This design was run with a modified .lib file in place of the original IHP SG13G2 PDK's. Gate delays, capacitances and power were changed (see the excerpt below), so these are not the results of the original IHP SG13G2. The PDK's .lef, .gds and wire RC files are unchanged.

===== src/rtl/nv_ram_fifo_ctrl_256x128.sv =====
// Valid/ready FIFO controller for a 256x128 register-file RAM. Holds only
// pointers and flags; the payload lives in the RAM, the head is prefetched.
module nv_ram_fifo_ctrl_256x128 (
    input  logic         clk,
    input  logic         rst,
    input  logic         wr_pvld,
    output logic         wr_prdy,
    input  logic [127:0] wr_pd,
    output logic         rd_pvld,
    input  logic         rd_prdy,
    output logic [127:0] rd_pd,
    output logic [8:0]   fifo_count,
    output logic [7:0]   ram_wa,
    output logic         ram_we,
    output logic [127:0] ram_di,
    output logic [7:0]   ram_ra,
    output logic         ram_re,
    input  logic [127:0] ram_dout
);

    localparam logic [8:0] DEPTH = 9'd256;

    logic [7:0] wr_ptr_r;
    logic [7:0] rd_ptr_r;
    logic [8:0] count_r;
    logic       out_vld_r;
    logic       wr_prdy_r;

    logic       push_s;
    logic       pop_s;
    logic       fetch_s;
    logic [8:0] avail_s;
    logic [8:0] count_nxt_s;
    logic       out_vld_nxt_s;
    logic       wr_prdy_nxt_s;

    // Handshakes and the prefetch decision; avail excludes the entry already presented.
    always_comb begin
        push_s  = wr_pvld & wr_prdy_r;
        pop_s   = out_vld_r & rd_prdy;
        avail_s = count_r - {8'd0, out_vld_r};
        fetch_s = (~out_vld_r | pop_s) & ((avail_s != 9'd0) | push_s);
    end

    // Next occupancy; ready is derived from it so wr_prdy has no input-to-output path.
    always_comb begin
        count_nxt_s = count_r;
        case ({push_s, pop_s})
            2'b10:   count_nxt_s = count_r + 9'd1;
            2'b01:   count_nxt_s = count_r - 9'd1;
            default: count_nxt_s = count_r;
        endcase
        wr_prdy_nxt_s = (count_nxt_s != DEPTH);
    end

    // Presented-head valid: a fetch refills it, a pop without refill empties it.
    always_comb begin
        if (fetch_s) begin
            out_vld_nxt_s = 1'b1;
        end else if (pop_s) begin
            out_vld_nxt_s = 1'b0;
        end else begin
            out_vld_nxt_s = out_vld_r;
        end
    end

    // Pointer, occupancy and flag registers.
    always_ff @(posedge clk or posedge rst) begin
        if (rst) begin
            wr_ptr_r  <= 8'd0;
            rd_ptr_r  <= 8'd0;
            count_r   <= 9'd0;
            out_vld_r <= 1'b0;
            wr_prdy_r <= 1'b0;
        end else begin
            if (push_s) begin
                wr_ptr_r <= wr_ptr_r + 8'd1;
            end
            if (fetch_s) begin
                rd_ptr_r <= rd_ptr_r + 8'd1;
            end
            count_r   <= count_nxt_s;
            out_vld_r <= out_vld_nxt_s;
            wr_prdy_r <= wr_prdy_nxt_s;
        end
    end

    // RAM ports; a same-cycle fetch of the row being written needs no bypass.
    always_comb begin
        ram_we     = push_s;
        ram_wa     = wr_ptr_r;
        ram_di     = wr_pd;
        ram_re     = fetch_s;
        ram_ra     = rd_ptr_r;
        rd_pd      = ram_dout;
        rd_pvld    = out_vld_r;
        wr_prdy    = wr_prdy_r;
        fifo_count = count_r;
    end

endmodule


===== config.mk =====
export PLATFORM = ihp-sg13g2
export DESIGN_NAME = nv_ram_fifo_ctrl_256x128
export DESIGN_NICKNAME = d
export VERILOG_FILES = /design/src/rtl/nv_ram_fifo_ctrl_256x128.sv
export SDC_FILE = /design/constraint.sdc
export NUM_CORES = 1
export LEC_CHECK = 0
export BUFFER_PORTS_ARGS = -buffer_cell sg13g2_buf_2
export CORE_AREA = 24 24 164 167
export DETAILED_ROUTE_END_ITERATION = 16
export DIE_AREA = 0 0 188 191
export LIB_FILES = /design/modified/sg13g2_stdcell_typ_1p20V_25C.lib
export PLACE_DENSITY = 0.68
export SETUP_SLACK_MARGIN = 0.4
export SLEW_MARGIN = 20
export SYNTH_ARGS = -nofsm -noshare
export SYNTH_HDL_FRONTEND = slang
export SYNTH_SLANG_ARGS = --single-unit
export TNS_END_PERCENT = 20

===== constraint.sdc =====
create_clock -name clk -period 6.3 [get_ports clk]
set_clock_uncertainty 0.05 [all_clocks]
set_input_delay 0.63 -clock clk [delete_from_list [all_inputs] [get_ports clk]]
set_output_delay 0.63 -clock clk [all_outputs]
set_load 0.005 [all_outputs]

===== ihp-sg13g2_excerpts/config.mk =====
# Excerpt of ihp-sg13g2/config.mk
# The design's config.mk overrides what is set with ?=.
export DONT_USE_CELLS += \
sg13g2_lgcp_1 \
sg13g2_sighold \
sg13g2_slgcp_1 \
sg13g2_dfrbp_2
export IO_PLACER_V ?= Metal2
export IO_PLACER_H ?= Metal3
export MIN_ROUTING_LAYER    ?= Metal2
export MAX_ROUTING_LAYER    ?= Metal5

===== ihp-sg13g2_excerpts/tech.lef =====
# Excerpt of ihp-sg13g2/lef/sg13g2_tech.lef
LAYER Metal2
  TYPE ROUTING ;
  DIRECTION VERTICAL ;
  PITCH 0.48 ;
  WIDTH 0.20 ;
END Metal2
LAYER Metal3
  TYPE ROUTING ;
  DIRECTION HORIZONTAL ;
  PITCH 0.42 ;
  WIDTH 0.20 ;
END Metal3
LAYER Metal4
  TYPE ROUTING ;
  DIRECTION VERTICAL ;
  PITCH 0.48 ;
  WIDTH 0.20 ;
END Metal4
LAYER Metal5
  TYPE ROUTING ;
  DIRECTION HORIZONTAL ;
  PITCH 0.42 ;
  WIDTH 0.20 ;
END Metal5
# Excerpt of ihp-sg13g2/lef/sg13g2_stdcell.lef
SITE CoreSite
  CLASS CORE ;
  SIZE 0.48 BY 3.78 ;
END CoreSite

===== ihp-sg13g2_excerpts/setRC.tcl =====
# Excerpt of ihp-sg13g2/setRC.tcl
# Resistance in kohm and capacitance in pF, per um of wire. Final timing uses extracted values instead.
set_layer_rc -layer Metal2 -resistance 2.53519E-03 -capacitance 1.69121E-04
set_layer_rc -layer Metal3 -resistance 1.54329E-03 -capacitance 1.82832E-04
set_layer_rc -layer Metal4 -resistance 6.31424E-04 -capacitance 1.66454E-04
set_layer_rc -layer Metal5 -resistance 6.84051E-04 -capacitance 8.57431E-05
set_wire_rc -signal -resistance 2.07259E-03 -capacitance 1.73072E-04
set_wire_rc -clock -resistance 2.48603E-03 -capacitance 1.44812E-04

===== ihp-sg13g2_excerpts/modified/cells.lib =====
/* modified .lib (not the original values) */
/* An excerpt, not the whole library; the values are the modified ones that the flow read. It holds,
   for a selection of cell families, the type with the most total area after synthesis of run 1. It
   also covers part of the worst setup path after layout of run 1. Delay tables are given for some
   arcs of that path, cut to the rows and columns near its slews and loads. Further tables are
   examples, with their first few index points only. Everything else is left out. */
/* /design/modified/sg13g2_stdcell_typ_1p20V_25C.lib (modified) */
library (sg13g2_stdcell_typ_1p20V_25C) {
  delay_model : table_lookup;
  capacitive_load_unit (1,pf);
  leakage_power_unit : "1pW";
  time_unit : "1ns";
  voltage_unit : "1V";
  nom_voltage : 1.2;
  power_lut_template (POWER_7x7ds1) {
    variable_1 : input_transition_time;
    variable_2 : total_output_net_capacitance;
  }
  lu_table_template (TIMING_DELAY_7x7ds1) {
    variable_1 : input_net_transition;
    variable_2 : total_output_net_capacitance;
  }
  power_lut_template (passive_POWER_7x1ds1) {
    variable_1 : input_transition_time;
  }
  cell (sg13g2_a22oi_1) {
    area : 10.8486;
    cell_leakage_power : 297.171;
    pin (Y) {
      direction : "output";
      function : "!((A1*A2)+(B1*B2))";
      max_capacitance : 0.3;
      timing () {
        related_pin : "A1";
        timing_sense : negative_unate;
        timing_type : combinational;
        cell_rise (TIMING_DELAY_7x7ds1) {
          index_1 ("0.0186, 0.0966, 0.174");
          index_2 ("0.001, 0.0234");
          values ( \
            "0.0643496, 0.220804", \
            "0.0976133, 0.260439", \
            "0.117394, 0.293429" \
          );
        }
      }
    }
    pin (A1) {
      direction : "input";
      capacitance : 0.00285532;
    }
    pin (A2) {
      direction : "input";
      capacitance : 0.00284803;
    }
    pin (B1) {
      direction : "input";
      capacitance : 0.00279484;
    }
    pin (B2) {
      direction : "input";
      capacitance : 0.00277416;
    }
  }
  cell (sg13g2_and2_1) {
    area : 9.072;
    cell_leakage_power : 191.278;
    pin (X) {
      direction : "output";
      function : "(A*B)";
      max_capacitance : 0.3;
      timing () {
        related_pin : "A";
        timing_sense : positive_unate;
        timing_type : combinational;
        cell_rise (TIMING_DELAY_7x7ds1) {
          index_1 ("0.0186, 0.0966");
          index_2 ("0.001, 0.0234");
          values ( \
            "0.123313, 0.251253", \
            "0.183186, 0.312936" \
          );
        }
      }
    }
    pin (A) {
      direction : "input";
      capacitance : 0.00256799;
    }
    pin (B) {
      direction : "input";
      capacitance : 0.00256148;
    }
  }
  cell (sg13g2_buf_1) {
    area : 7.2576;
    cell_leakage_power : 115.833;
    pin (X) {
      direction : "output";
      function : "A";
      max_capacitance : 0.3;
      internal_power () {
        related_pin : "A";
        rise_power (POWER_7x7ds1) {
          index_1 ("0.0186, 0.0966, 0.174");
          index_2 ("0.001, 0.0234, 0.039");
          values ( \
            "0.00577156, 0.00618566, 0.00617503", \
            "0.00549748, 0.0058369, 0.00591447", \
            "0.00553585, 0.00578485, 0.00579355" \
          );
        }
      }
    }
    pin (A) {
      direction : "input";
      capacitance : 0.00301031;
    }
  }
  cell (sg13g2_buf_2) {
    area : 9.072;
    pin (X) {
      direction : "output";
      function : "A";
      max_capacitance : 0.6;
      timing () {
        related_pin : "A";
        timing_sense : positive_unate;
        timing_type : combinational;
        cell_fall (TIMING_DELAY_7x7ds1) {
          index_1 ("0.0186, 0.0966");
          index_2 ("0.001, 0.0468, 0.078");
          values ( \
            "0.0818039, 0.164241, 0.211326", \
            "0.13042, 0.2146, 0.261798" \
          );
        }
      }
    }
    pin (A) {
      direction : "input";
      capacitance : 0.00348362;
    }
  }
  cell (sg13g2_dfrbpq_1) {
    area : 48.9888;
    cell_leakage_power : 959.77;
    pin (Q) {
      direction : "output";
      function : "IQ";
      max_capacitance : 0.3;
      timing () {
        related_pin : "CLK";
        timing_sense : non_unate;
        timing_type : rising_edge;
        cell_fall (TIMING_DELAY_7x7ds1) {
          index_1 ("0.0186, 0.0966");
          index_2 ("0.001, 0.0234, 0.039");
          values ( \
            "0.283884, 0.384777, 0.448465", \
            "0.353085, 0.45421, 0.51815" \
          );
        }
      }
    }
    pin (CLK) {
      direction : "input";
      capacitance : 0.00379446;
      internal_power () {
        rise_power (passive_POWER_7x1ds1) {
          index_1 ("0.0186, 0.0966");
          values ( \
            "0.0138085, 0.0133256" \
          );
        }
      }
    }
    pin (D) {
      direction : "input";
      capacitance : 0.00194488;
    }
    pin (RESET_B) {
      direction : "input";
      capacitance : 0.00696872;
    }
    ff (IQ,IQN) {
      clear : "RESET_B'";
      clocked_on : "CLK";
      next_state : "D";
    }
  }
  cell (sg13g2_inv_1) {
    area : 5.4432;
    cell_leakage_power : 68.6735;
    pin (Y) {
      direction : "output";
      function : "!(A)";
      max_capacitance : 0.3;
      timing () {
        related_pin : "A";
        timing_sense : negative_unate;
        timing_type : combinational;
        cell_fall (TIMING_DELAY_7x7ds1) {
          index_1 ("0.0186, 0.0966, 0.174");
          index_2 ("0.001, 0.0234");
          values ( \
            "0.022071, 0.0800845", \
            "0.0440495, 0.130813", \
            "0.0559515, 0.168603" \
          );
        }
      }
    }
    pin (A) {
      direction : "input";
      capacitance : 0.00395708;
    }
  }
  cell (sg13g2_nand4_1) {
    area : 10.8864;
    cell_leakage_power : 108.055;
    pin (Y) {
      direction : "output";
      function : "!(A*B*C*D)";
      max_capacitance : 0.3;
      timing () {
        related_pin : "A";
        timing_sense : negative_unate;
        timing_type : combinational;
        cell_fall (TIMING_DELAY_7x7ds1) {
          index_1 ("0.174, 0.3294, 0.6408");
          index_2 ("0.001, 0.0234, 0.039");
          values ( \
            "0.121027, 0.360267, 0.507515", \
            "0.152397, 0.431761, 0.586334", \
            "0.198359, 0.545456, 0.72324" \
          );
        }
      }
    }
    pin (A) {
      direction : "input";
      capacitance : 0.00356008;
    }
    pin (B) {
      direction : "input";
      capacitance : 0.00373282;
    }
    pin (C) {
      direction : "input";
      capacitance : 0.00375605;
    }
    pin (D) {
      direction : "input";
      capacitance : 0.00371918;
    }
  }
  cell (sg13g2_nor3_1) {
    area : 9.072;
    cell_leakage_power : 163.545;
    pin (Y) {
      direction : "output";
      function : "!(A+B+C)";
      max_capacitance : 0.3;
      timing () {
        related_pin : "C";
        timing_sense : negative_unate;
        timing_type : combinational;
        cell_rise (TIMING_DELAY_7x7ds1) {
          index_1 ("0.0966, 0.174");
          index_2 ("0.001, 0.0234, 0.039");
          values ( \
            "0.143071, 0.510723, 0.756221", \
            "0.172552, 0.565008, 0.809946" \
          );
        }
      }
    }
    pin (A) {
      direction : "input";
      capacitance : 0.00385405;
    }
    pin (B) {
      direction : "input";
      capacitance : 0.00386849;
    }
    pin (C) {
      direction : "input";
      capacitance : 0.00371041;
    }
  }
  cell (sg13g2_o21ai_1) {
    area : 9.072;
    cell_leakage_power : 234.284;
    pin (Y) {
      direction : "output";
      function : "!((A1+A2)*B1)";
      max_capacitance : 0.3;
      timing () {
        related_pin : "A1";
        timing_sense : negative_unate;
        timing_type : combinational;
        cell_rise (TIMING_DELAY_7x7ds1) {
          index_1 ("0.0186, 0.0966");
          index_2 ("0.001, 0.0234, 0.039");
          values ( \
            "0.114299, 0.382402, 0.565983", \
            "0.163046, 0.437815, 0.621879" \
          );
        }
      }
    }
    pin (A1) {
      direction : "input";
      capacitance : 0.00354013;
    }
    pin (A2) {
      direction : "input";
      capacitance : 0.00350763;
    }
    pin (B1) {
      direction : "input";
      capacitance : 0.00337011;
    }
  }
  cell (sg13g2_or4_1) {
    area : 14.5152;
    cell_leakage_power : 193.61;
    pin (X) {
      direction : "output";
      function : "(A+B+C+D)";
      max_capacitance : 0.3;
      timing () {
        related_pin : "A";
        timing_sense : positive_unate;
        timing_type : combinational;
        cell_rise (TIMING_DELAY_7x7ds1) {
          index_1 ("0.0186, 0.0966");
          index_2 ("0.001, 0.0234");
          values ( \
            "0.095921, 0.194811", \
            "0.157095, 0.255768" \
          );
        }
      }
    }
    pin (A) {
      direction : "input";
      capacitance : 0.002769;
    }
    pin (B) {
      direction : "input";
      capacitance : 0.00267195;
    }
    pin (C) {
      direction : "input";
      capacitance : 0.0026369;
    }
    pin (D) {
      direction : "input";
      capacitance : 0.00254905;
    }
  }
  cell (sg13g2_xnor2_1) {
    area : 14.5152;
    cell_leakage_power : 214.244;
    pin (Y) {
      direction : "output";
      function : "!(A^B)";
      max_capacitance : 0.3;
      timing () {
        related_pin : "A";
        timing_sense : non_unate;
        timing_type : combinational;
        cell_rise (TIMING_DELAY_7x7ds1) {
          index_1 ("0.0186, 0.0966");
          index_2 ("0.001, 0.0234");
          values ( \
            "0.0587478, 0.201328", \
            "0.0884928, 0.23607" \
          );
        }
      }
      internal_power () {
        related_pin : "B";
        rise_power (POWER_7x7ds1) {
          index_1 ("0.0186, 0.0966, 0.174");
          index_2 ("0.001, 0.0234");
          values ( \
            "0.00867058, 0.00863454", \
            "0.00830304, 0.00847488", \
            "0.00830912, 0.00849008" \
          );
        }
      }
    }
    pin (A) {
      direction : "input";
      capacitance : 0.00522826;
    }
    pin (B) {
      direction : "input";
      capacitance : 0.00473213;
    }
  }
}

The following results are with the modified .lib, not the original.
# Word level (Yosys, flattened, before mapping)
# Index checks and enable logic that the tools add are counted.
# Widths: inputs -> output; s select.
# word_totals
register_bits,27
input_bits,260
out_inout_bits,285
elab_cells,24
# classes
n_addsub,5
n_eq_ne,3
n_mux,3
n_bitwise,6
n_reduce_logical,2
# op_table
op,count
$pmux 9 s2,1
$add 8x1->8 const B,2
$add 9x1->9 const B,1
$ne 9x9->1 const B,1
$reduce_bool 9->1,1
$sub 9x1->9,1
$sub 9x1->9 const B,1
$and 1x1->1,3
$eq 2x1->1 const B,1
$eq 2x2->1 const B,1
$mux 1,2
$or 1x1->1,2
$reduce_bool 2->1,1
$not 1->1,1

# Depth between registers and ports, before layout
# Gate-level depths: netlist of run 1.
# logic_depth
depth_word,5
ltp_mapped,7

# Least setup slack after synthesis of run 1
# No wires, ideal clock.
# synth_path
kind,input -> register
startpoint,input port wr_pvld
endpoint,"register wr_prdy_r, in the netlist wr_prdy"
setup_time_ps,240
t_arrival_ps,1839
required_ps,6010
setup_slack_ps,4170
cell_stages,6
n_path_buf,0
cell_sequence,nand2_1 inv_1 nand4_1 o21ai_1 xnor2_1 or4_1
# synth_between
elab_chain_len,4
elab_cells_between_ends,5
cone_classes,eq/ne: 3; mux: 1; bitwise: 1
# synth_lines
item,line_no,text
"start, declared",6,"input logic wr_pvld,"
$and 1x1->1 (*),39,push_s = wr_pvld & wr_prdy_r;
via ram_we,14,"output logic ram_we,"
$eq 2x1->1 or $eq 2x2->1 (tied branches),48,"case ({push_s, pop_s})"
$pmux 9 s2 (*),48,
$ne 9x9->1 (*),53,wr_prdy_nxt_s = (count_nxt_s != DEPTH);
via wr_prdy_nxt_s,35,logic wr_prdy_nxt_s;
"end signal, assigned",84,wr_prdy_r <= wr_prdy_nxt_s;
"end, declared",27,logic wr_prdy_r;
# The timed path passes the listed nets; every way through them passes the cells marked *.
# A chain may end at the register's enable or synchronous reset.

# Worst setup path after layout of run 1
# layout_path
startpoint,"register count_r[1], in the netlist fifo_count[1]"
endpoint,output port ram_re
# layout_between
elab_chain_len,4
# layout_lines
item,line_no,text
"start, declared",25,logic [8:0] count_r;
"start signal, assigned",82,count_r <= count_nxt_s;
$sub 9x1->9,41,"avail_s = count_r - {8'd0, out_vld_r};"
$reduce_bool 9->1,42,fetch_s = (~out_vld_r | pop_s) & ((avail_s != 9'd0) | push_s);
$or 1x1->1,42,
$and 1x1->1,42,
"end, declared",17,"output logic ram_re,"
# No other way between the ends.

# Use of the excerpt's cells after synthesis of run 1
# synth_cells_by_type
cell_type,count,total_area_um2
buf_1,256,1857.9
dfrbpq_1,27,1322.7
xnor2_1,17,246.8
nand4_1,10,108.9
o21ai_1,6,54.4
inv_1,9,49.0
nor3_1,5,45.4
and2_1,4,36.3
a22oi_1,3,32.5
buf_2,2,18.1
or4_1,1,14.5
other types (12),46,497.1
all cells,386,4283.7

# Worst setup path after layout of run 1, arc by arc
# Loads are pin plus wire capacitance. Wire resistance can move a delay away from a plain table lookup.
# layout_path_start
kind,register -> output
launch_clk_at_ns,0.2170
# layout_path_arcs
cell_type,arc,edge_in_out,wire_delay_in_ns,input_transition_ns,fanout,load_pF,arc_delay_ns
dfrbpq_1,CLK -> Q,rise -> fall,0.0000,0.0468,5,0.0250,0.4163
buf_1,A -> X,fall -> fall,0.0003,0.1517,5,0.0266,0.2201
nor3_1,C -> Y,fall -> rise,0.0003,0.1196,3,0.0139,0.3683
nand4_1,A -> Y,rise -> fall,0.0001,0.4047,2,0.0096,0.2765
nand3_1,C -> Y,fall -> rise,0.0001,0.2328,3,0.0172,0.1983
inv_1,A -> Y,rise -> fall,0.0002,0.1504,1,0.0048,0.0699
buf_2,A -> X,fall -> fall,0.0000,0.0476,1,0.0109,0.1179
# layout_capture
t_arrival_ns,1.8854
required_ns,5.6200
setup_slack_ns,3.7346

The following results are with the modified .lib, not the original.
==> results.txt, run 1 <==
The flow ran to the end, and the final reports show no timing, DRC or antenna violations. The number of detailed-routing iterations run before antenna repair came out at 4. For this design, the CTS-stage hold fixing added 0 buffers.

The measured slew at the worst slew-check pin is 0.492 ns. The final antenna diode count came out at 0. buf_1 takes more of the synthesized area than any other cell. The pin count of the biggest net entering global routing came out at 9. The synthesized cell area came out at 4280 sq um.

The first-pass GRT wire length is 16,000 um. The count of endpoints failing setup in the final report came out at 0. The worst hold path belongs to the class reg -> reg. In this run, the clock network consumes 14.6% of the power. The setup slack at placement is 3.86 ns. The total global-route track usage is 4.45%. The share of synthesized area in the top cell type comes to a little over two fifths. The root buffer cell chosen for the clock tree is buf_8.

The max-fanout violation count is 0. The critical path's slowest cell is dfrbpq_1. Buffers inserted during clock tree synthesis total 5.

The maximum buffer depth of the clock tree is 2. The critical path goes through buf_1, nor3_1, nand4_1, nand3_1, inv_1, buf_2. Setup repair after global routing left no endpoint under its margin.

The critical path data required time came out at 5.62 ns. The post-route clock period utilization came out at between 40 and 50%. The area of the multi-input gates is 1010 sq um. The switching power share of the total came out at 25.6%.

The die footprint is 35,900 sq um. The number of violations of the max-capacitance limit is 0. The TritonCTS clock tree is done. The number of antenna violations at the first check in global routing came to 0. For the worst setup path, the data arrival time is roughly 1.9 ns. The DRC violation total after the first TritonRoute iteration came out at 56. The row count is 37.

Post-CTS timing repair inserted 0 buffers for setup. In the synthesized netlist, the number of instances is between 300 and 400. The routed design has about 13,000 um of wire. The category of the critical setup timing path is reg -> out.

In the routed design, unresolved DRC markers number 0. The overall overflow remaining after global route is 0. Measured on the finished design, the core utilization comes to 14.5%.

The worst setup path is captured at an output port. Once layout is done, the placed cells without fillers occupy 2840 sq um. The final count of pins violating max slew came out at 0. The quantity of gates resized following cts came out at 0. Detailed routing inserted a total of 1,477 vias.

The number of inserted filler cells in the final layout came out at 1,442. The clock period minus final worst setup slack came out at 2.57 ns. The maximum resistive drop on vdd is 1.19 mV. The final setup TNS came out at 0 ns.

The fraction of power consumed by sequential logic is between 60% and 70%. The number of global-route vias before repair is 1,649. Counting distinct cell types in the post-synthesis netlist gives 23. Port buffering added 32 buffers. The worst setup slack after layout came out at 3.73 ns. The upper clock frequency limit is approximately 390 MHz. The placer congestion estimate is 0.528. The number of synthesis warnings came out at 1. The combinational share of power is approximately a quarter.

The maximum fanout along the worst path is 5. The worst slew margin relative to its limit came out at 80.4%. The count of final hold-check violations came out at 0. The static leakage came out at 2030 nW. The die outline width is roughly 190 um. The mean number of vias per cell is around 8.6. Ranked by total cell area, the synthesized netlist is headed by buf_1 43%, dfrbpq_1 31%, xnor2_1 5.8%.

The clock insertion delay at the later pin of the skew report is about 0.22 ns. Compared with the post-synthesis result, the final layout area differs by -33.7%. After the last flow step, the layout net total stands at 432. The sink count of the clock tree is 27. The instance area after placement is between 2000 and 3000 sq um.

The net switching component of the power came out at 0.198 mW. Measured along the y axis, the die boundary spans 191 um. The HPWL after detailed placement is 11,000 um. After synthesis, flip-flops and latches occupy 30.9% of the total area. Yosys instantiated no cell more often than buf_1. Counting instances in the post-synthesis netlist gives the leading cell types as 256 x buf_1, 27 x dfrbpq_1, 17 x xnor2_1, 12 x nand2_1.

In this design, the stage delay of the slowest critical-path cell is 0.42 ns. The number of nets in the synthesized netlist is 646. The average instance in the mapped netlist occupies ~11 sq um. The tap cell count is 0. The fraction of final layout cells sized beyond drive strength 1 is 23.4%.

The power consumption is between 0.7 and 0.8 mW. The internal portion of the total power is 0.572 mW. The synthesized flop and latch total is 27.

In the synthesized netlist the dominant register cell turns out to be dfrbpq_1. The starting density of the core is ~22%. The number of nets with antenna violations after routing is 0. The worst setup path is launched from a flop. The maximum level of the CTS H-tree is 2.

The clock-pin slew of the registers on the worst-case setup and hold paths came out at 0.05 ns. The number of top-level design ports is 545. The power density relative to cell area came out at approximately 270 nW/um^2. The total area inside the core boundary comes to 19,500 sq um. The sequential cells in the finished layout cover a total of about 1300 sq um.

Dividing the detail-routed wire length by the instance count gives 74.9 um.
-- final timing paths --
path | startpoint | to | slack, ns | cells after the start
worst max register to register | fifo_count[1] | ram_ra[7] | 3.82 | 6
worst max-delay path | fifo_count[1] | ram_re | 3.73 | 6
min in group asynchronous | rst | ram_ra[5] | 0.95 | 2
max in group asynchronous | rst | fifo_count[2] | 4.29 | 4
worst min register to register | ram_wa[4] | ram_wa[4] | 0.46 | 1
worst min-delay path | ram_wa[4] | ram_wa[4] | 0.46 | 1
-- power groups by stage --
stage / logic (mW) / clock network [mW] / registers (mW)
detailed placement: 0.190 / 0 / 0.480
floorplan: 0.146 / 0 / 0.471
global placement: 0.189 / 0 / 0.477
global route: 0.207 / 0.120 / 0.485
finish: 0.185 / 0.113 / 0.474
CTS: 0.192 / 0.114 / 0.476
-- per-layer routing --
| layer | vias to the layer above | GRT usage (%) | routed length [um] |
|---|---|---|---|
| Metal1 | 551 | - | - |
| Metal2 | 756 | 8.35 | 5410 |
| Metal3 | 162 | 7.09 | 5760 |
| Metal4 | 8 | 2.76 | 1600 |
| Metal5 | - | 0.0482 | 46 |
-- cell usage in the layout (no fill, tap or decap) --
cell and instances:
buf_1 6, a21oi_1 1, or4_1 1, nand4_1 10, buf_8 5, nor2b_1 1, nor4_1 2, dfrbpq_1 27
xor2_1 10, and3_1 2, o21ai_1 6, and2_1 4, nor2_1 6, inv_1 10, nand3_1 6, nor4_2 2
a22oi_1 3, buf_2 32, xnor2_1 17, nor3_1 5, nand2b_1 2, nor3_2 1, nand2_1 12
-- worst max-delay path: cells and delay by family, from the launching register on --
family        cells  cell delay [ns]
simple gates      3             0.85
flops             1             0.42
buf+inv           3             0.41
-- cells by family (layout without fill, tap and decap cells) --
kind of cell	Yosys count	in the layout	synth area share, %
compound gates	10	10	2.24
flops	27	27	30.9
simple gates	54	54	12.2
xor+xnor	27	27	9.15
buf+inv	268	53	45.5
-- stage by stage --
stage | cells | hold slack (ns)
2_1_floorplan | 386 | 0.410
3_3_place_gp | 165 | 0.421
3_5_place_dp | 165 | 0.437
4_1_cts | 171 | 0.464
5_1_grt | 171 | 0.487
6_report | 171 | 0.455
-- state kept, by name (all words and copies together) (netlist names) --
name        cells
rd_pvld         1
ram_ra          8
fifo_count      9
ram_wa          8
wr_prdy         1
-- layout make-up --
type	instances	area share [%]
sequential	27	46.6
multi-input combinational	91	35.6
timing repair buffer	38	11.7
clock buffer	5	4.15
inverter	9	1.72
clock inverter	1	0.192
Power figures use the tool's default switching activity.
==> inputs of run 2 (changes only) <==
--- a/config.mk
+++ b/config.mk
@@ -5,12 +5,13 @@
 export SDC_FILE = /design/constraint.sdc
 export NUM_CORES = 1
 export LEC_CHECK = 0
+export ABC_AREA = 1
 export BUFFER_PORTS_ARGS = -buffer_cell sg13g2_buf_2
-export CORE_AREA = 24 24 164 167
+export CORE_AREA = 24 24 162 165
 export DETAILED_ROUTE_END_ITERATION = 16
-export DIE_AREA = 0 0 188 191
+export DIE_AREA = 0 0 186 189
 export LIB_FILES = /design/modified/sg13g2_stdcell_typ_1p20V_25C.lib
-export PLACE_DENSITY = 0.68
+export PLACE_DENSITY = 0.74
 export SETUP_SLACK_MARGIN = 0.4
 export SLEW_MARGIN = 20
 export SYNTH_ARGS = -nofsm -noshare
==> constraint.sdc (replaced) <==
create_clock -name clk -period 2.23 [get_ports clk]
set_clock_uncertainty 0.05 [all_clocks]
set_input_delay 0.223 -clock clk [delete_from_list [all_inputs] [get_ports clk]]
set_output_delay 0.223 -clock clk [all_outputs]
set_load 0.005 [all_outputs]
The following results are with the modified .lib, not the original.
==> results.txt, run 2 <==
The area overhead of the layout relative to synthesis came out at -24.3%. The count of buffers from port buffering came out at 32. The overall overflow remaining after global route came out at 0. The clock period minus final worst setup slack came out at 2.28 ns. Of the cells placed in the final design, the portion with a size suffix greater than 1 is 27.8%. After detailed routing, the number of remaining DRC violations is 0.

The minimum hold slack came out at ~0.15 ns. The final reports fail on negative setup slack. The die covers 35,200 sq um.

The worst register-to-register path begins at rd_pvld. The number of inserted filler cells in the final layout is 1,349. The area of the multi-input gates came out at roughly 1200 sq um. The critical path is of the reg -> reg type.

The fraction of the yosys area taken by sequential cells is 28.8%. Setup repair after global routing could not meet its margin everywhere. The cell count after placement came out at 234. Leaving out fill and tap cells, the most frequent cells in the layout are 37 x buf_2, 33 x inv_1, 30 x buf_1. Excluding fillers, the count of instances in the completed layout stands at 263.

The biggest area consumer among synthesized cells is buf_1. The synthesized flop and latch total came out at 27. The final core utilization came out at 18.6%. The number of detailed-routing iterations run before antenna repair is 4. Yosys attributes the largest share of cell area to buf_1 41%, dfrbpq_1 29%, xnor2_1 6.0%. With fillers left out, the area of the finished cells amounts to 3480 sq um.

The number of global-route vias before repair came out at 1,867. The final count of pins violating max slew came to 0. The instance area after placement came out at roughly 3100 sq um.

The cell sitting at the root of the clock tree is a buf_4. The commonest non-fill, non-tap cell in the layout is buf_2. By area, the combinational part of the netlist is dominated by buffers and inverters. The number of library cell types mapped by synthesis came out at 23. The mean number of vias per cell is 6.87.

In the synthesized netlist, the cells that appear most often are 257 x buf_1, 37 x inv_1, 32 x nand2_1, 27 x dfrbpq_1, 21 x nand3_1. Detailed placement ended at an HPWL of 8030 um. The number of nets with antenna violations after routing is 0. The number of instances in the synthesized netlist is 446. The number of buffers created by CTS came out at 5. Measured along the x axis, the die boundary spans 186 um.

The starting density of the core is about a quarter. The synthesized netlist devotes under 10% of its cell area to XOR and XNOR gates. The worst setup path is captured at a flop. The measured slew at the worst slew-check pin came out at 0.286 ns. The total global-route track usage is 3.58%. The post-route clock period utilization came out at 102%. The cell depth of the worst flop-to-flop path is 14. The maximum level of the CTS H-tree is 2. The clock-pin slew of the registers on the worst-case setup and hold paths came out at roughly 0.080 ns. The area taken by flip-flops and latches came out at 1330 sq um.

The most common cell in the synthesized netlist is buf_1. The number of vias in the routed layout came out at 1,806. The TritonCTS clock tree is done.

The count of final hold-check violations came out at 0. The worst hold path passes through 2 cells. The critical path data required time is between 2 and 2.5 ns. The die extent in y is 189 um. The static leakage is approximately 1900 nW. The detailed router put a total of 4050 um of wire on Metal2.

The register-to-register setup slack is -0.05 ns. At the worst endpoint, the arrival time is 2.31 ns. The maximum resistive drop on vdd is 5.83 mV.

In the post-route analysis, the smallest setup slack over all paths is -0.0486 ns. The flow ran to the end, but the final reports show violations. In this run the count of I/O pins placed on the die edge is 545. The primary flip-flop cell chosen by synthesis mapping is dfrbpq_1. The flow inserted 0 tap cells. The routed length per instance came out at 38.0 um.

Entering global routing, the biggest net connects 9 pins. The setup slack at placement came out at -0.00181 ns. The upper clock frequency limit is around 440 MHz. The final antenna diode count came out at 0.

The max-fanout violation count came out at 0. After the first detailed-routing iteration, the DRC count stood at roughly 130. The post-cts hold buffer count is 0. The destination of the worst register-to-register timing path is wr_prdy.

The number of flip-flops under the largest register name is 9. At the end of the flow, the number of nets in the layout was 523. After detailed routing, the total wire length is approximately 10000 um. The placer congestion estimate is between 0.4 and 0.5.

The per-instance average area after synthesis is between 10 and 15 sq um. In this run the biggest area consumer among cell types represents 40.6% of the synthesized area. The path with the worst hold slack has its endpoint at rd_pvld. The critical path starts at rd_pvld. The maximum buffer depth of the clock tree came out at 2. The power density relative to cell area is 711 nW/um^2. The count of endpoints failing setup in the final report is 1. The number of synthesis warnings came out at 1.

After synthesis the cells add up to 4600 sq um. The maximum fanout along the worst path is 6. The worst slew margin relative to its limit came out at between 80% and 90%. The worst setup path is launched from a flop.

After floorplanning, the core was sized to cover 18,700 sq um. The fraction of the mapped netlist area in simple logic gates is 13.8%. The post-synthesis compound-gate area fraction is 5.17%. The worst hold path belongs to the class in -> reg. The total length of routed Metal3 wires is 5030 um. The detailed-routed wire length on Metal4 is 582 um. The post-synthesis net count is 706.

The clock insertion delay at the later pin of the skew report is 0.29 ns. The row count is 36. The number of violations of the max-capacitance limit is 0.

The first global-routing pass estimated 13,500 um of wire. The hold path startpoint is rd_prdy. The number of antenna violations at the first check in global routing is 0. The post-synthesis mux area share is 0%. For this design, the sink count on the clock tree is 27.
[run 2: cell count changes after synthesis, sizes merged, moves of 2 or more]
cell	previous run	this run
a22oi	3	0
a21oi	1	22
nor3	6	1
nand3	6	21
xnor2	17	19
nor4	4	1
nand2	12	34
nor2b	1	3
o21ai	6	3
xor2	10	2
nand4	10	1
inv	9	40
[run 2: worst max-delay path by stage]
| stage | slack [ns] | depth (start not counted) | end |
|---|---|---|---|
| after detailed placement | -0.002 | 12 | fifo_count[7] |
| after CTS | 0.03 | 13 | fifo_count[7] |
| after floorplan | 0.20 | 13 | wr_prdy |
| after global routing | -0.20 | 13 | wr_prdy |
| final | -0.05 | 14 | wr_prdy |
| after global placement | 0.08 | 13 | fifo_count[7] |
[run 2: logic make-up after synthesis]
| family | after synthesis |
|---|---|
| and+or+nand+nor | 75 |
| AOI/OAI and AO/OA | 25 |
| DFF | 27 |
| xor gates and xnor gates | 21 |
| buffers and inverters | 298 |
[run 2: cell type report]
cell class / count / area share, %
clock inverters: 1 / 0.156
inverters: 40 / 7.09
repair buffers: 68 / 17.0
multi-input cells: 121 / 35.2
clock buffers: 6 / 2.29
flip-flops and latches: 27 / 38.2
[run 2: worst max-delay path: stages, from the launching register on]
cell and delay (ns):
dfrbpq_2 0.39, nand2_2 0.09, inv_2 0.06, nand2_2 0.16, xnor2_1 0.16, nand3_1 0.23, buf_1 0.16, nand3_1 0.06
nand3_1 0.13, a21oi_1 0.12, nand2_1 0.10, a21oi_1 0.11, nand2_1 0.09, a21oi_2 0.08, nand2_1 0.07
[run 2: timing repair]
action / CTS / global route
endpoints found under the setup margin: 19 / 22
pin swaps: 4 / 14
endpoints found under the hold margin: 0 / 0
resized for setup: 1 / 25
setup buffers: 10 / 12
[run 2: through the flow]
stage	TNS (ns)	power [mW]
finish	-0.0486	2.47
global placement	0	2.18
detailed placement	-0.00181	2.21
global route	-0.632	2.64
floorplan	0	1.95
CTS	0	2.44
[run 2: report_power, final]
part	internal (mW)	switching, mW
clock	0.0907	0.123
combinational	0.445	0.476
sequential	1.19	0.149
[run 2: metal layers]
layer	up-vias	share of wire, %	track usage (%)
Metal5	-	3.3	0.466
Metal4	12	5.8	0.951
Metal3	121	50	6.71
Metal2	914	40	6.15
Metal1	759	-	-
==> inputs of run 3 (changes only) <==
--- a/config.mk
+++ b/config.mk
@@ -7,11 +7,11 @@
 export LEC_CHECK = 0
 export ABC_AREA = 1
 export BUFFER_PORTS_ARGS = -buffer_cell sg13g2_buf_2
-export CORE_AREA = 24 24 162 165
+export CORE_AREA = 17 17 168 171
 export DETAILED_ROUTE_END_ITERATION = 16
-export DIE_AREA = 0 0 186 189
+export DIE_AREA = 0 0 185 188
 export LIB_FILES = /design/modified/sg13g2_stdcell_typ_1p20V_25C.lib
-export PLACE_DENSITY = 0.74
+export PLACE_DENSITY = 0.63
 export SETUP_SLACK_MARGIN = 0.4
 export SLEW_MARGIN = 20
 export SYNTH_ARGS = -nofsm -noshare
The following results are with the modified .lib, not the original.
==> results.txt, run 3 (synthesized netlist as in run 2, its figures left out) <==
The worst setup path is launched from a flop. In this run the cell area measured after placement is 3140 sq um. The class of the tightest hold or removal check is in -> reg. The post-route clock period utilization came out at 103%. Dividing the detail-routed via count by the number of cells gives approximately 7.0.

The worst setup slack after layout is -0.0667 ns. Entering global routing, the biggest net connects 9 pins. The starting density of the core came out at 20.2%.

The number of antenna violations at the first check in global routing is 0. The row count is 40. The number of buffers created by CTS is 5.

The path with the worst hold slack has its endpoint at rd_pvld. In this run the remaining antenna-violating nets after routing total 0. The commonest non-fill, non-tap cell in the layout is buf_2. The count of final hold-check violations came to 0. The critical path's slowest cell is dfrbpq_2. The critical path buffer and inverter count is 2. The routed length per instance is between 30 and 40 um.

The flow ran to the end, but the final reports show violations. The final setup TNS is -0.133 ns. After global routing the overflow that remains totals 0. The count of endpoints failing setup in the final report is 2. The number of flip-flops under the largest register name is 9. The maximum resistive drop on vdd came out at 9.72 mV. The die outline width came out at about 190 um. The area overhead of the layout relative to synthesis is -21.5%.

Input and output buffers added on the ports amount to 32. The tap cell count is 0. The placed wire-length estimate is between 7000 and 8000 um. The final core utilization came out at 15.8%. The worst setup path is of the reg -> reg kind. The endpoint identified for the worst register-to-register timing path is fifo_count[7]. The number of vias in the routed layout is 1,849.

The die footprint came out at 34,800 sq um. The cell chosen for the clock root is buf_8. Wires add up to 10,100 um.

The critical path's top delay family is simple AND/OR/NAND/NOR gates. After layout, the minimum clock period comes to 2.30 ns. The clock insertion delay at the later pin of the skew report came out at roughly 0.21 ns. The critical path data required time is between 2 and 2.5 ns. The max-fanout violation count came out at 0. The cell depth of the worst flop-to-flop path came out at 14. The first-pass GRT wire length came out at about 14,000 um. The final count of pins violating max slew came to 0. The sink count of the clock tree is 27. The placer congestion estimate is around 0.44.

After clock tree synthesis, the flow added hold-fix buffers numbering 0. The most prevalent standard cell on the critical path is nand3_1. 545 I/O pins were placed. TritonCTS built the clock tree.

The placeable core region came out at approximately 23,000 sq um. After detailed routing, the number of remaining DRC violations is 0. The library cells used most frequently in the layout, excluding fill and tap cells, are 34 x buf_2, 32 x inv_1, 32 x buf_1.

In this run the register-to-register setup slack is -0.07 ns. The maximum cell stage delay along the critical path is 0.36 ns. The final antenna diode count is 0. The net total in the final layout came out at about 530.

The longest clock path from root to sink contains 2 buffers. STA puts the critical path data arrival time at between 2 and 2.5 ns. The number of non-filler instances in the completed layout came out at 265. The clock-pin slew of the registers on the worst-case setup and hold paths came out at 0.05 ns. The total global-route track usage is around 3.6%. The minimum hold slack is 0.234 ns.

Measured against its own limit, the worst slew margin works out to 85.0%. Cells with a size suffix above 1 make up 29.4% of the layout. At the pin with the least slew margin, the transition time is 0.377 ns. The signal on the critical path passes through nand2_2, inv_2, nand2_2, buf_1, nand2b_1, nand3_1, nand2_1, nand3_1, nand2_1, nand3_1, nand2_1, nand2b_1, nand3_1, and2_1. The floorplan step set the die height to ~190 um. The worst register-to-register path begins at rd_pvld. The number of global-route vias before repair came out at 1,866.

The worst setup path is captured at a flop. The static leakage is 2330 nW. In this run the number of cells on the critical path is 14. Power spread over the standard cell area amounts to 742 nW/um^2. The upper clock frequency limit came out at approximately 440 MHz. The checks that failed: negative setup slack. The number of violations of the max-capacitance limit came out at 0.

In this run the number of H-tree levels came out at 2. The DRC violation total after the first TritonRoute iteration is around 120. The instance count along the most critical hold path came out at 2.

The maximum fanout along the worst path is 6. In this run the most critical hold path is launched from rd_prdy. The cell area after layout came out at 3610 sq um. Setup repair after global routing could not meet its margin everywhere.

After detailed placement, the design holds a cell count of between 200 and 250. The first detailed-routing pass took 4 iterations.
## run 3: cell types whose count changed in the layout (fill, tap and decap cells not counted), sizes merged
cell,before,now
buf,74,76
## run 3: cell type report
class                      instances  area (sq um)
clock buffer                       6           125
clock inverter                     1          5.44
multi-input combinational        121          1250
timing repair buffer              70           651
fill                            1709         19200
sequential                        27          1330
inverter                          40           245
## run 3: how the worst max path moves through the flow
stage                  from             to  slack (ns)
detailed placement  wr_prdy        wr_prdy       -0.04
finish              rd_pvld  fifo_count[7]       -0.07
floorplan           wr_prdy        wr_prdy        0.20
global route        rd_pvld  fifo_count[7]       -0.26
CTS                 wr_prdy        wr_prdy        0.03
global placement    wr_prdy        wr_prdy        0.01
## run 3: layer usage
| metal | track usage, % | wire [um] | part of all wire, % |
|---|---|---|---|
| Metal2 | 6.05 | 4050 | 40 |
| Metal3 | 6.34 | 4840 | 48 |
| Metal4 | 1.21 | 664 | 6.6 |
| Metal5 | 0.744 | 544 | 5.4 |
## run 3: report_power, final
part	switching [mW]	internal (mW)
logic	0.519	0.504
registers	0.139	1.20
clock network	0.141	0.174
## run 3: stage by stage
| step | power [mW] | setup WS [ns] |
|---|---|---|
| 4_1_cts | 2.58 | 0.0321 |
| 3_3_place_gp | 2.19 | 0.0145 |
| 2_1_floorplan | 1.95 | 0.198 |
| 5_1_grt | 2.82 | -0.265 |
| 3_5_place_dp | 2.21 | -0.0403 |
| 6_report | 2.68 | -0.0667 |
## run 3: what timing repair did
| item | 4_1_cts | 5_1_grt |
|---|---|---|
| setup endpoints to repair | 18 | 20 |
| setup buffers | 16 | 6 |
| gates resized for setup | 6 | 27 |
| pin swaps | 5 | 14 |
